<file path="config.mk">
export PLATFORM = ihp-sg13g2
export DESIGN_NAME = mem_port_arbiter_flat
export DESIGN_NICKNAME = d
export VERILOG_FILES = /design/src/rtl/mem_port_arbiter_if.sv /design/src/rtl/mem_port_arbiter.sv /design/src/flat_wrapper.sv
export SDC_FILE = /design/constraint.sdc
export NUM_CORES = 1
export LEC_CHECK = 0
export BUFFER_PORTS_ARGS = -buffer_cell sg13g2_buf_1
export CORE_ASPECT_RATIO = 0.9
export CORE_MARGIN = 22
export CORE_UTILIZATION = 40
export DETAILED_ROUTE_END_ITERATION = 8
export GPL_ROUTABILITY_DRIVEN = 0
export PLACE_DENSITY_LB_ADDON = 0.12
export SLEW_MARGIN = 20
export SYNTH_ARGS = -nofsm -noshare
export SYNTH_HDL_FRONTEND = slang
export SYNTH_SLANG_ARGS = --single-unit
</file>
<file path="constraint.sdc">
create_clock -name clk -period 0.97 [get_ports clk]
set_clock_uncertainty 0.05 [all_clocks]
set_input_delay 0.097 -clock clk [delete_from_list [all_inputs] [get_ports clk]]
set_output_delay 0.097 -clock clk [all_outputs]
set_load 0.02 [all_outputs]
</file>
<file path="src/rtl/mem_port_arbiter_if.sv">
// mem_port_arbiter_if: cpu inst/data request ports plus the shared memory port
interface mem_port_arbiter_if #(
  parameter int ADDR_WIDTH = 32,
  parameter int DATA_WIDTH = 32
);
  logic                    inst_read;
  logic [ADDR_WIDTH-1:0]   inst_addr;
  logic                    inst_resp;
  logic [DATA_WIDTH-1:0]   inst_rdata;
  logic                    data_read;
  logic                    data_write;
  logic [DATA_WIDTH/8-1:0] data_mbe;
  logic [ADDR_WIDTH-1:0]   data_addr;
  logic [DATA_WIDTH-1:0]   data_wdata;
  logic                    data_resp;
  logic [DATA_WIDTH-1:0]   data_rdata;
  logic                    mem_read;
  logic                    mem_write;
  logic [DATA_WIDTH/8-1:0] mem_mbe;
  logic [ADDR_WIDTH-1:0]   mem_addr;
  logic [DATA_WIDTH-1:0]   mem_wdata;
  logic                    mem_resp;
  logic [DATA_WIDTH-1:0]   mem_rdata;
  logic                    busy;
  modport slave (
    input  inst_read, inst_addr, data_read, data_write, data_mbe, data_addr, data_wdata, mem_resp, mem_rdata,
    output inst_resp, inst_rdata, data_resp, data_rdata, mem_read, mem_write, mem_mbe, mem_addr, mem_wdata, busy
  );
  modport master (
    output inst_read, inst_addr, data_read, data_write, data_mbe, data_addr, data_wdata, mem_resp, mem_rdata,
    input  inst_resp, inst_rdata, data_resp, data_rdata, mem_read, mem_write, mem_mbe, mem_addr, mem_wdata, busy
  );
endinterface

</file>
<file path="src/rtl/mem_port_arbiter.sv">
// mem_port_arbiter: shares one memory port between instruction fetch and data load/store
module mem_port_arbiter #(
  parameter int ADDR_WIDTH = 32,
  parameter int DATA_WIDTH = 32,
  parameter int ARB_POLICY = 0
) (
  input logic clk,
  input logic rst,
  mem_port_arbiter_if.slave bus
);
  typedef enum logic [1:0] {IDLE, INST, DATA} state_t;
  state_t state, state_nxt;
  logic last_data;
  logic data_req, grant_data, grant_inst, done;
  assign data_req = bus.data_read | bus.data_write;
  assign done = (state != IDLE) & bus.mem_resp;
  // arbitration and next state; a tie goes to data under fixed priority or when inst won last
  always_comb begin
    grant_data = (state == IDLE) && data_req && (!bus.inst_read || ARB_POLICY == 1 || !last_data);
    grant_inst = (state == IDLE) && bus.inst_read && !grant_data;
    state_nxt  = grant_data ? DATA : grant_inst ? INST : done ? IDLE : state;
  end
  // state register and last-grant memory
  always_ff @(posedge clk) begin
    if (rst) begin
      state     <= IDLE;
      last_data <= 1'b0;
    end else begin
      state     <= state_nxt;
      last_data <= grant_data ? 1'b1 : grant_inst ? 1'b0 : last_data;
    end
  end
  // registered downstream command, held until the memory completes
  always_ff @(posedge clk) begin
    if (rst) begin
      bus.mem_read  <= 1'b0;
      bus.mem_write <= 1'b0;
      bus.mem_mbe   <= '0;
      bus.mem_addr  <= '0;
      bus.mem_wdata <= '0;
    end else if (grant_inst) begin
      bus.mem_read  <= 1'b1;
      bus.mem_write <= 1'b0;
      bus.mem_mbe   <= '1;
      bus.mem_addr  <= bus.inst_addr;
    end else if (grant_data) begin
      bus.mem_read  <= bus.data_read & ~bus.data_write;
      bus.mem_write <= bus.data_write;
      bus.mem_mbe   <= bus.data_mbe;
      bus.mem_addr  <= bus.data_addr;
      bus.mem_wdata <= bus.data_wdata;
    end else if (done) begin
      bus.mem_read  <= 1'b0;
      bus.mem_write <= 1'b0;
    end
  end
  // simultaneous data read and write is a requester bug; write wins in hardware
  always_ff @(posedge clk) begin
    if (!rst) assert (!(bus.data_read && bus.data_write));
  end
  // completion pulses follow mem_resp for the granted side only; read data passes straight through
  always_comb begin
    bus.busy       = state != IDLE;
    bus.inst_resp  = (state == INST) & bus.mem_resp;
    bus.data_resp  = (state == DATA) & bus.mem_resp;
    bus.inst_rdata = bus.mem_rdata;
    bus.data_rdata = bus.mem_rdata;
  end
endmodule

</file>
<file path="src/flat_wrapper.sv">
// flat-port wrapper written by rule: the top's interface ports become plain ports
module mem_port_arbiter_flat 
#(
  parameter int ADDR_WIDTH = 32,
  parameter int DATA_WIDTH = 32,
  parameter int ARB_POLICY = 0
)
  (clk, rst, bus_inst_read, bus_inst_addr, bus_data_read, bus_data_write, bus_data_mbe, bus_data_addr, bus_data_wdata, bus_mem_resp, bus_mem_rdata, bus_inst_resp, bus_inst_rdata, bus_data_resp, bus_data_rdata, bus_mem_read, bus_mem_write, bus_mem_mbe, bus_mem_addr, bus_mem_wdata, bus_busy);
  mem_port_arbiter_if #(.ADDR_WIDTH(ADDR_WIDTH), .DATA_WIDTH(DATA_WIDTH)) bus_i ();
  input logic clk;
  input logic rst;
  input wire logic [$bits(bus_i.inst_read)-1:0] bus_inst_read;
  input wire logic [$bits(bus_i.inst_addr)-1:0] bus_inst_addr;
  input wire logic [$bits(bus_i.data_read)-1:0] bus_data_read;
  input wire logic [$bits(bus_i.data_write)-1:0] bus_data_write;
  input wire logic [$bits(bus_i.data_mbe)-1:0] bus_data_mbe;
  input wire logic [$bits(bus_i.data_addr)-1:0] bus_data_addr;
  input wire logic [$bits(bus_i.data_wdata)-1:0] bus_data_wdata;
  input wire logic [$bits(bus_i.mem_resp)-1:0] bus_mem_resp;
  input wire logic [$bits(bus_i.mem_rdata)-1:0] bus_mem_rdata;
  output wire logic [$bits(bus_i.inst_resp)-1:0] bus_inst_resp;
  output wire logic [$bits(bus_i.inst_rdata)-1:0] bus_inst_rdata;
  output wire logic [$bits(bus_i.data_resp)-1:0] bus_data_resp;
  output wire logic [$bits(bus_i.data_rdata)-1:0] bus_data_rdata;
  output wire logic [$bits(bus_i.mem_read)-1:0] bus_mem_read;
  output wire logic [$bits(bus_i.mem_write)-1:0] bus_mem_write;
  output wire logic [$bits(bus_i.mem_mbe)-1:0] bus_mem_mbe;
  output wire logic [$bits(bus_i.mem_addr)-1:0] bus_mem_addr;
  output wire logic [$bits(bus_i.mem_wdata)-1:0] bus_mem_wdata;
  output wire logic [$bits(bus_i.busy)-1:0] bus_busy;
  assign bus_i.inst_read = bus_inst_read;
  assign bus_i.inst_addr = bus_inst_addr;
  assign bus_i.data_read = bus_data_read;
  assign bus_i.data_write = bus_data_write;
  assign bus_i.data_mbe = bus_data_mbe;
  assign bus_i.data_addr = bus_data_addr;
  assign bus_i.data_wdata = bus_data_wdata;
  assign bus_i.mem_resp = bus_mem_resp;
  assign bus_i.mem_rdata = bus_mem_rdata;
  assign bus_inst_resp = bus_i.inst_resp;
  assign bus_inst_rdata = bus_i.inst_rdata;
  assign bus_data_resp = bus_i.data_resp;
  assign bus_data_rdata = bus_i.data_rdata;
  assign bus_mem_read = bus_i.mem_read;
  assign bus_mem_write = bus_i.mem_write;
  assign bus_mem_mbe = bus_i.mem_mbe;
  assign bus_mem_addr = bus_i.mem_addr;
  assign bus_mem_wdata = bus_i.mem_wdata;
  assign bus_busy = bus_i.busy;
  mem_port_arbiter #(.ADDR_WIDTH(ADDR_WIDTH), .DATA_WIDTH(DATA_WIDTH), .ARB_POLICY(ARB_POLICY)) u_core (.clk(clk), .rst(rst), .bus(bus_i));
endmodule
</file>
==> results.py, run 1 <==
metrics = {
    "run_status": {
        "outcome": "finished with violations",
        "violations": "max-fanout violations, negative setup slack",
    },
    "clock_tree": {
        "cts_buffers": 17,
        "clock-sinks": 73,
        "clockBufferDepth": 2,
        "cts_tree": "done",
        "clockRootBuffer": "buf_4",
        "htreeDepth": 4,
        "clock_latency_ns": 0.33,
        "clk_pin_slew_worst_paths_ns": 0.03,
    },
    "final_layout": {
        "drive_above_1_share_pct": 27.5,
        "final_cells": 799,
        "fin_util_pct": 72.6,
        "n_fill_cell": 716,
        "final_nets": 924,
        "finalInstanceArea_um2": 12000,
        "area_growth_pct": 77.1,
        "diodes": 0,
    },
    "routing": {
        "vias": 4097,
        "wl_metal4_um": 471,
        "wirelength_um": 20700,
        "drtIter0Drc": 132,
        "drcViolationCount": 0,
        "ant_nets": 0,
        "wire_per_inst_um": 25.9,
        "wl_metal3_um": 8410,
        "drt_first_pass_iters": 4,
        "vias_per_cell": 5.13,
        "wl_metal2_um": 11800,
    },
    "sta": {
        "drv_fanout": 1,
        "fin_ws_ns": -0.116,
        "fin_setup_tns_ns": -5.57,
        "finalCritPeriodShare_pct": 112,
        "hold_viol": 0,
        "tightest_slew_ns": 0.302,
        "holdWs_ns": 0.0230,
        "rsz0062_at_grt": "yes",
        "relSlewSlack_pct": 87.9,
        "fmax_ghz": 0.921,
        "maxSlewViolCount": 0,
        "setup_viol": 74,
        "fin_crit_ns": 1.09,
    },
    "floorplan": {
        "die_area_um2": 30400,
        "die_h_um": 168,
        "ios": 275,
        "core_area_um2": 16500,
        "row_count": 32,
        "die_width_um": 181,
        "tap-cell-count": 0,
        "start_util_pct": 41.0,
    },
    "synthesis": {
        "netlist_area_um2": 6780,
        "yosysUniqueCellTypes": 25,
        "synth.yosys.seq_area_share_pct": 52.7,
        "ys_seq_elements": 73,
        "synth_warnings": 1,
        "synthCells": 435,
        "avgSynthCellArea_um2": 15.6,
    },
    "critical_path": {
        "arrival_ns": 1.25,
        "cp.required_ns": 1.13,
        "path_class": "reg2reg",
        "startpoint_type": "flop",
        "worstPathMaxFanout": 8,
        "cp-end-kind": "flop",
        "rrSetupSlack_ns": -0.12,
    },
    "placed_design": {
        "place_inst": 656,
        "pre_cts_ws_ns": -0.100,
        "post_dp_cell_area_um2": 8570,
        "dp_hpwl_um": 14100,
        "portBuffers": 178,
    },
    "global_routing": {
        "overflow": 0,
        "antenna_found_initial": 0,
        "grt_first_pass_wirelength_um": 31000,
        "grt_pass1_vias": 4346,
        "grt_max_degree": 17,
        "grt.total_usage_pct": 9.12,
    },
    "pwr": {
        "leakagePower_nw": 408,
        "peakVddDrop_mv": 28.4,
        "powerDensity_nw_per_um2": 798,
        "power_mw": 9.59,
    },
    "job": {
        "max-cap-violations": 0,
    },
    "hold_path": {
        "hold_class": "in2reg",
    },
}
metal layers:
metal | vias to the layer above | GRT usage (%) | share of wire [%]
Metal2 | 1902 | 24.0 | 57
Metal1 | 2091 | - | -
Metal4 | 0 | 0.505 | 2.3
Metal5 | - | 0 | 0
Metal3 | 104 | 13.3 | 41
Yosys cell counts (all sizes together):
cell | number | area share [%]
a21oi | 98 | 14
a221oi | 2 | 0.43
a22oi | 1 | 0.16
and2 | 2 | 0.27
and3 | 1 | 0.19
buf | 95 | 13
dfrbpq | 73 | 53
inv | 4 | 0.40
nand2 | 100 | 11
nand3 | 2 | 0.27
nand3b | 2 | 0.37
nor2 | 8 | 0.91
nor3 | 11 | 1.6
o21ai | 33 | 4.4
or2 | 2 | 0.27
tiehi | 1 | 0.11
critical path: stages (launching register included):
cell and delay, ns:
dfrbpq_2 0.19, nor2_2 0.11, nand3b_1 0.18, buf_8 0.15, buf_8 0.09, o21ai_1 0.14, a21oi_2 0.06
logic make-up (layout without fill, tap and decap cells):
| group | Yosys count | after routing | share of synthesized area, % |
|---|---|---|---|
| AO/OA/AOI/OAI | 134 | 134 | 18.8 |
| AND/OR/NAND/NOR | 128 | 128 | 15.0 |
| buffers and inverters | 99 | 391 | 13.4 |
| flip-flops | 73 | 73 | 52.7 |
| other | 1 | 73 | 0.107 |
timing repair:
item / in CTS / in global routing
endpoints found under the hold margin: 70 / 0
pin swaps: 53 / 49
hold buffers: 102 / 0
setup buffers: 4 / 8
resized for setup: 123 / 63
setup endpoints to repair: 74 / 76
report_power, final:
| part | internal, mW | switching, mW | total, mW |
|---|---|---|---|
| Sequential | 4.55 | 0.146 | 4.70 |
| Combinational | 1.38 | 1.28 | 2.66 |
| Clock | 1.36 | 0.877 | 2.23 |
area by class of cell:
class	count	area, um^2	share of cell area, %
tie	73	530	4.41
clock inverter	7	38.1	0.317
inverter	4	29.0	0.242
multi-input combinational	262	2890	24.1
timing repair buffer	355	4490	37.4
sequential	73	3580	29.8
clock buffer	25	450	3.75
state kept, by name (all words and copies together) (netlist names):
register	flops
u_core.bus.mem_addr	32
u_core.bus.mem_wdata	32
u_core.bus.mem_mbe	4
u_core.state	2
u_core.bus.mem_read	1
u_core.bus.mem_write	1
u_core.last_data	1
cells in the final DEF, fill, tap and decap left out, types with 9 or more instances in the layout:
cell type      Yosys  routed
buf_1             77     205
dlygate4sd3_1      0     102
a21oi_2            8      82
tiehi              1      73
dfrbpq_1          73      71
nand2_2            8      51
nand2_1           92      49
buf_8              5      49
o21ai_1           33      33
a21oi_1           90      16
buf_16             2      11
buf_2              8      10
inv_1              3       9
worst paths after layout:
| kind | startpoint | end | cells after the start |
|---|---|---|---|
| worst min register to register | u_core.bus.mem_wdata[3] | u_core.bus.mem_wdata[3] | 2 |
| worst max register to register | u_core.state[0] | u_core.bus.mem_addr[17] | 6 |
| worst min-delay path | bus_inst_addr[29] | u_core.bus.mem_addr[29] | 4 |
| worst max-delay path | u_core.state[0] | u_core.bus.mem_addr[17] | 6 |
(Power assumes the default switching activity.)
==> run 2: changes to the inputs <==
Settings changed: ABC_AREA set to 1.
==> run 2 against run 1 <==
  * The run still ends with max-fanout violations, negative setup slack unresolved
  * First-iteration DRC count down 3.8%
  * Utilization down 9.9 points
  * Clock-buffer cell count unchanged
  * Total power up 18%
  * Synthesized cell count up 15%
  * Die area up 10%
  * Critical path depth up 3
  * Clock power up 64%
  * Critical path type unchanged
==> results.py, run 2 <==
metrics = {
    "sta": {
        "fin_ws_ns": -0.101,
        "finalCritPeriodShare_pct": 110,
        "drv_fanout": 1,
        "rsz0062_at_grt": "yes",
        "hold_viol": 0,
        "relSlewSlack_pct": 92.6,
        "fmax_ghz": 0.934,
        "tightest_slew_ns": 0.186,
        "maxSlewViolCount": 0,
        "setup_viol": 71,
        "fin_crit_ns": 1.07,
    },
    "clock_tree": {
        "cts_buffers": 17,
        "clockRootBuffer": "buf_8",
        "clock-sinks": 73,
        "clk_pin_slew_worst_paths_ns": 0.03,
        "clockBufferDepth": 2,
        "cts_tree": "done",
        "htreeDepth": 4,
        "clock_latency_ns": 0.29,
    },
    "floorplan": {
        "core_area_um2": 18800,
        "die_width_um": 190,
        "start_util_pct": 41.0,
        "row_count": 34,
        "ios": 275,
        "die_area_um2": 33400,
        "die_h_um": 176,
        "tap-cell-count": 0,
    },
    "final_layout": {
        "final_common_cell": "buf_1",
        "fin_util_pct": 62.7,
        "final_cell_mix": "buf_1, inv_1, tiehi, dfrbpq_1, dlygate4sd3_1",
        "n_fill_cell": 969,
        "top_regs": "u_core.bus.mem_addr: 32 flops, u_core.bus.mem_wdata: 32 flops, u_core.bus.mem_mbe: 4 flops",
        "diodes": 0,
        "final_nets": 941,
        "area_growth_pct": 52.9,
        "drive_above_1_share_pct": 23.3,
        "finalInstanceArea_um2": 11800,
    },
    "synthesis": {
        "netlist_area_um2": 7700,
        "synthFlopType": "dfrbpq_1",
        "synth.yosys.seq_area_share_pct": 46.5,
        "ys_seq_elements": 73,
        "avgSynthCellArea_um2": 15.4,
        "synth.most_common_cell": "inv_1",
        "synthCells": 500,
        "yosysTopAreaCell": "dfrbpq_1",
        "yosys-top-cells-count": "inv_1, dfrbpq_1, buf_1",
        "yosysUniqueCellTypes": 21,
        "synth_top_area_share_pct": 46.5,
        "synth_warnings": 1,
        "netlist_top_cells_area": "dfrbpq_1, buf_1, nand2_1, a21oi_1, inv_1",
    },
    "critical_path": {
        "path_class": "reg2reg",
        "crit_end": "u_core.bus.mem_addr[26]",
        "worstPathMaxFanout": 8,
        "cp.required_ns": 1.09,
        "r2r-end": "u_core.bus.mem_addr[26]",
        "startpoint_type": "flop",
        "worstReg2RegStart": "u_core.state[1]",
        "cp-end-kind": "flop",
        "r2r_cells": 9,
        "crit_start": "u_core.state[1]",
        "rrSetupSlack_ns": -0.10,
        "arrival_ns": 1.19,
    },
    "routing": {
        "drtIter0Drc": 127,
        "drt_first_pass_iters": 5,
        "wirelength_um": 19100,
        "ant_nets": 0,
        "vias_per_cell": 4.73,
        "drcViolationCount": 0,
        "wire_per_inst_um": 23.4,
        "vias": 3862,
    },
    "hold_path": {
        "hold_path.startpoint": "bus_inst_addr[16]",
        "hold_class": "in2reg",
    },
    "global_routing": {
        "grt_max_degree": 17,
        "grt_first_pass_wirelength_um": 29100,
        "grt.total_usage_pct": 7.80,
        "overflow": 0,
        "antenna_found_initial": 0,
        "grt_pass1_vias": 4272,
    },
    "pwr": {
        "p_clk_share_pct": 32.2,
        "pwr-share-comb_pct": 25.5,
        "sequentialPowerShare_pct": 42.3,
        "sw_frac_of_total_pct": 22.8,
        "powerDensity_nw_per_um2": 965,
        "p_int_mw": 8.77,
        "peakVddDrop_mv": 18.2,
        "net-switching-power_mw": 2.59,
        "power_mw": 11.4,
        "leakagePower_nw": 538,
    },
    "job": {
        "max-cap-violations": 0,
    },
    "placed_design": {
        "dp_hpwl_um": 14900,
        "post_dp_cell_area_um2": 9270,
        "portBuffers": 178,
    },
    "run_status": {
        "outcome": "finished with violations",
        "violations": "max-fanout violations, negative setup slack",
    },
}
## run 2: changes by cell type in the layout (fill, tap and decap cells not counted), moves of 17 or more
| cell | delta |
|---|---|
| a21oi_1 | +30 |
| a21oi_2 | -54 |
| dlygate4sd3_1 | -52 |
| inv_1 | +73 |
| nand2_2 | -20 |
| nor2b_2 | +22 |
| nor3_2 | +17 |
## run 2: power groups by stage
stage | Clock [mW] | Combinational [mW] | Sequential (mW)
after floorplan | 0 | 1.43 | 5.05
after global placement | 0 | 2.13 | 4.82
after detailed placement | 0 | 2.16 | 4.83
after CTS | 3.74 | 2.74 | 4.80
after global routing | 3.85 | 3.12 | 4.84
final | 3.66 | 2.89 | 4.81
## run 2: logic make-up (layout without fill, tap and decap cells)
kind of cell | Yosys count | count (layout) | share of synthesized area, %
DFF | 73 | 73 | 46.5
AOI/OAI and AO/OA | 111 | 111 | 14.6
other | 1 | 73 | 0.0943
and+or+nand+nor | 145 | 145 | 18.5
buffers and inverters | 170 | 414 | 20.3
## run 2: metrics by stage
step / TNS [ns] / std cells / setup WS [ns] / hold slack, ns
after floorplan: -0.576 / 572 / -0.0294 / 0.146
after global placement: -5.23 / 722 / -0.0969 / 0.144
after detailed placement: -5.99 / 722 / -0.124 / 0.144
after CTS: -4.27 / 815 / -0.0998 / 0.00252
after global routing: -8.81 / 816 / -0.172 / 0.0143
final: -3.77 / 816 / -0.101 / 0.0200
## run 2: layer usage
layer / global-route usage, % / wire, um
Metal5: 0 / 0
Metal4: 0.565 / 469
Metal3: 12.2 / 8130
Metal2: 19.3 / 10500
## run 2: worst min-delay path by stage
stage	to	slack [ns]	cells past startpoint
after floorplan	u_core.bus.mem_wdata[10]	0.15	2
after global placement	bus_data_rdata[18]	0.14	0
after detailed placement	bus_data_rdata[18]	0.14	0
after CTS	u_core.bus.mem_addr[16]	0.003	5
after global routing	u_core.bus.mem_addr[13]	0.01	4
final	u_core.bus.mem_addr[16]	0.02	5
## run 2: what timing repair did
| item | CTS | global route |
|---|---|---|
| hold buffers | 50 | 0 |
| setup buffers | 12 | 2 |
| gates resized for setup | 68 | 39 |
| endpoints found under the hold margin | 50 | 0 |
| setup endpoints to repair | 74 | 76 |
| pin swaps | 9 | 21 |
## run 2: cell type report
| type | instances | area [um^2] | area share (%) |
|---|---|---|---|
| clock buffers | 25 | 807 | 6.86 |
| tie cells | 73 | 530 | 4.50 |
| repair buffers | 304 | 3640 | 31.0 |
| clock inverters | 7 | 38.1 | 0.324 |
| flip-flops and latches | 73 | 3580 | 30.4 |
| inverters | 78 | 437 | 3.72 |
| multi-input cells | 256 | 2730 | 23.2 |
## run 2: critical path, cell delays in order, from the launching register on
cell      delay [ns]
dfrbpq_2        0.18
nor2_2          0.08
nand2_2         0.06
a21oi_2         0.09
buf_8           0.12
buf_16          0.09
buf_16          0.07
nand2_2         0.05
nor2b_2         0.09
a21oi_2         0.06
==> run 3: changes to the inputs <==
Settings changed: CORE_ASPECT_RATIO 0.9 to 1.25.
==> run 3 against run 2 <==
  * The flow still finishes with violations (max-fanout violations, negative setup slack)
  * Global-route usage grew 0.14 points
  * Die area rose by 0.18%
  * Utilization increased by 1.0 points
  * Combinational power is 3% higher
  * Register-to-register slack lost 0.02 ns
  * Non-clock buffer count is 13 higher
  * Cell count is 1.6% higher
  * Largest power group unchanged
==> results.py, run 3 (same netlist as run 2, synthesis figures left out) <==
metrics = {
    "run_status": {
        "outcome": "finished with violations",
        "violations": "max-fanout violations, negative setup slack",
    },
    "placed_design": {
        "dp_hpwl_um": 14900,
        "portBuffers": 178,
        "post_dp_cell_area_um2": 9160,
    },
    "final_layout": {
        "finalInstanceArea_um2": 11900,
        "drive_above_1_share_pct": 25.2,
        "final_nets": 954,
        "top_regs": "u_core.bus.mem_addr: 32 flops, u_core.bus.mem_wdata: 32 flops, u_core.bus.mem_mbe: 4 flops",
        "final_common_cell": "buf_1",
        "area_growth_pct": 55.1,
        "diodes": 0,
        "final_cell_mix": "buf_1, inv_1, tiehi, dfrbpq_1, dlygate4sd3_1",
    },
    "sta": {
        "fin_ws_ns": -0.126,
        "fin_crit_ns": 1.10,
        "holdWs_ns": 0.0194,
        "relSlewSlack_pct": 90.4,
        "fmax_ghz": 0.913,
        "rsz0062_at_grt": "yes",
        "hold_viol": 0,
        "setup_viol": 73,
        "drv_fanout": 1,
        "finalCritPeriodShare_pct": 113,
        "tightest_slew_ns": 0.239,
        "maxSlewViolCount": 0,
    },
    "global_routing": {
        "grt_max_degree": 17,
        "grt.total_usage_pct": 7.94,
        "grt_first_pass_wirelength_um": 29300,
        "antenna_found_initial": 0,
        "overflow": 0,
        "grt_pass1_vias": 4306,
    },
    "clock_tree": {
        "cts_tree": "done",
        "clk_pin_slew_worst_paths_ns": 0.03,
        "clock-sinks": 73,
        "clockBufferDepth": 2,
        "clock_latency_ns": 0.29,
        "htreeDepth": 4,
        "cts_buffers": 17,
        "clockRootBuffer": "buf_8",
    },
    "routing": {
        "wirelength_um": 19400,
        "drt_first_pass_iters": 4,
        "ant_nets": 0,
        "wl_metal2_um": 10400,
        "wire_per_inst_um": 23.4,
        "vias_per_cell": 4.68,
        "vias": 3880,
        "drcViolationCount": 0,
        "wl_metal4_um": 403,
        "wl_metal3_um": 8630,
        "drtIter0Drc": 133,
    },
    "floorplan": {
        "die_width_um": 168,
        "die_area_um2": 33500,
        "row_count": 40,
        "core_area_um2": 18700,
        "ios": 275,
        "tap-cell-count": 0,
        "die_h_um": 199,
        "start_util_pct": 41.1,
    },
    "job": {
        "max-cap-violations": 0,
    },
    "hold_path": {
        "hold_class": "in2reg",
    },
    "pwr": {
        "powerDensity_nw_per_um2": 960,
        "peakVddDrop_mv": 15.1,
        "leakagePower_nw": 531,
    },
    "critical_path": {
        "startpoint_type": "flop",
        "worstPathMaxFanout": 8,
        "cp.required_ns": 1.09,
        "path_class": "reg2reg",
        "arrival_ns": 1.21,
        "cp-end-kind": "flop",
    },
}
## run 3: worst paths after layout
kind	from	endpoint	slack (ns)	cells after the start
max reg2reg	u_core.state[1]	u_core.bus.mem_wdata[19]	-0.13	10
min	bus_inst_addr[27]	u_core.bus.mem_addr[27]	0.02	5
max	u_core.state[1]	u_core.bus.mem_wdata[19]	-0.13	10
min reg2reg	u_core.bus.mem_mbe[1]	u_core.bus.mem_mbe[1]	0.23	2
## run 3: through the flow
| stage | TNS [ns] | total power [mW] | cells | setup slack [ns] | util (%) |
|---|---|---|---|---|---|
| 6_report | -5.78 | 11.5 | 829 | -0.126 | 63.8 |
| 4_1_cts | -6.25 | 11.3 | 824 | -0.135 | 62.2 |
| 2_1_floorplan | -0.576 | 6.49 | 572 | -0.0294 | - |
| 3_3_place_gp | -4.97 | 6.84 | 730 | -0.140 | 48.9 |
| 3_5_place_dp | -20.25 | 6.88 | 732 | -0.556 | 48.9 |
| 5_1_grt | -10.40 | 11.9 | 829 | -0.189 | 63.8 |
## run 3: power by group
group / switching [mW] / total (mW) / internal (mW)
clock: 1.08 / 3.66 / 2.58
combinational: 1.39 / 2.99 / 1.60
sequential: 0.155 / 4.81 / 4.66
total: 2.63 / 11.5 / 8.83
## run 3: cell type report
| class | count | area (um^2) |
|---|---|---|
| fill | 960 | 6780 |
| clock inverter | 7 | 38.1 |
| sequential | 73 | 3580 |
| inverter | 78 | 441 |
| multi-input combinational | 256 | 2780 |
| timing repair buffer | 317 | 3770 |
| clock buffer | 25 | 807 |
| tie | 73 | 530 |
## run 3: metal layers
| metal | share of wire, % | track usage (%) |
|---|---|---|
| Metal3 | 44 | 12.8 |
| Metal4 | 2.1 | 0.342 |
| Metal5 | 0 | 0 |
| Metal2 | 53 | 19.4 |
## run 3: timing repair
item | in CTS | in global routing
hold buffers | 52 | 0
setup buffers | 10 | 6
resized for setup | 101 | 36
setup endpoints to repair | 76 | 76
pin swaps | 34 | 17
endpoints found under the hold margin | 52 | 0
## run 3: critical path, stage by stage, from the launching register on
cell and delay, ns:
dfrbpq_2 0.18, nor2_2 0.07, nand2_2 0.06, a21oi_2 0.10, buf_8 0.10, buf_16 0.07, buf_16 0.07, buf_16 0.06
buf_16 0.06, o21ai_1 0.06, a21oi_1 0.07
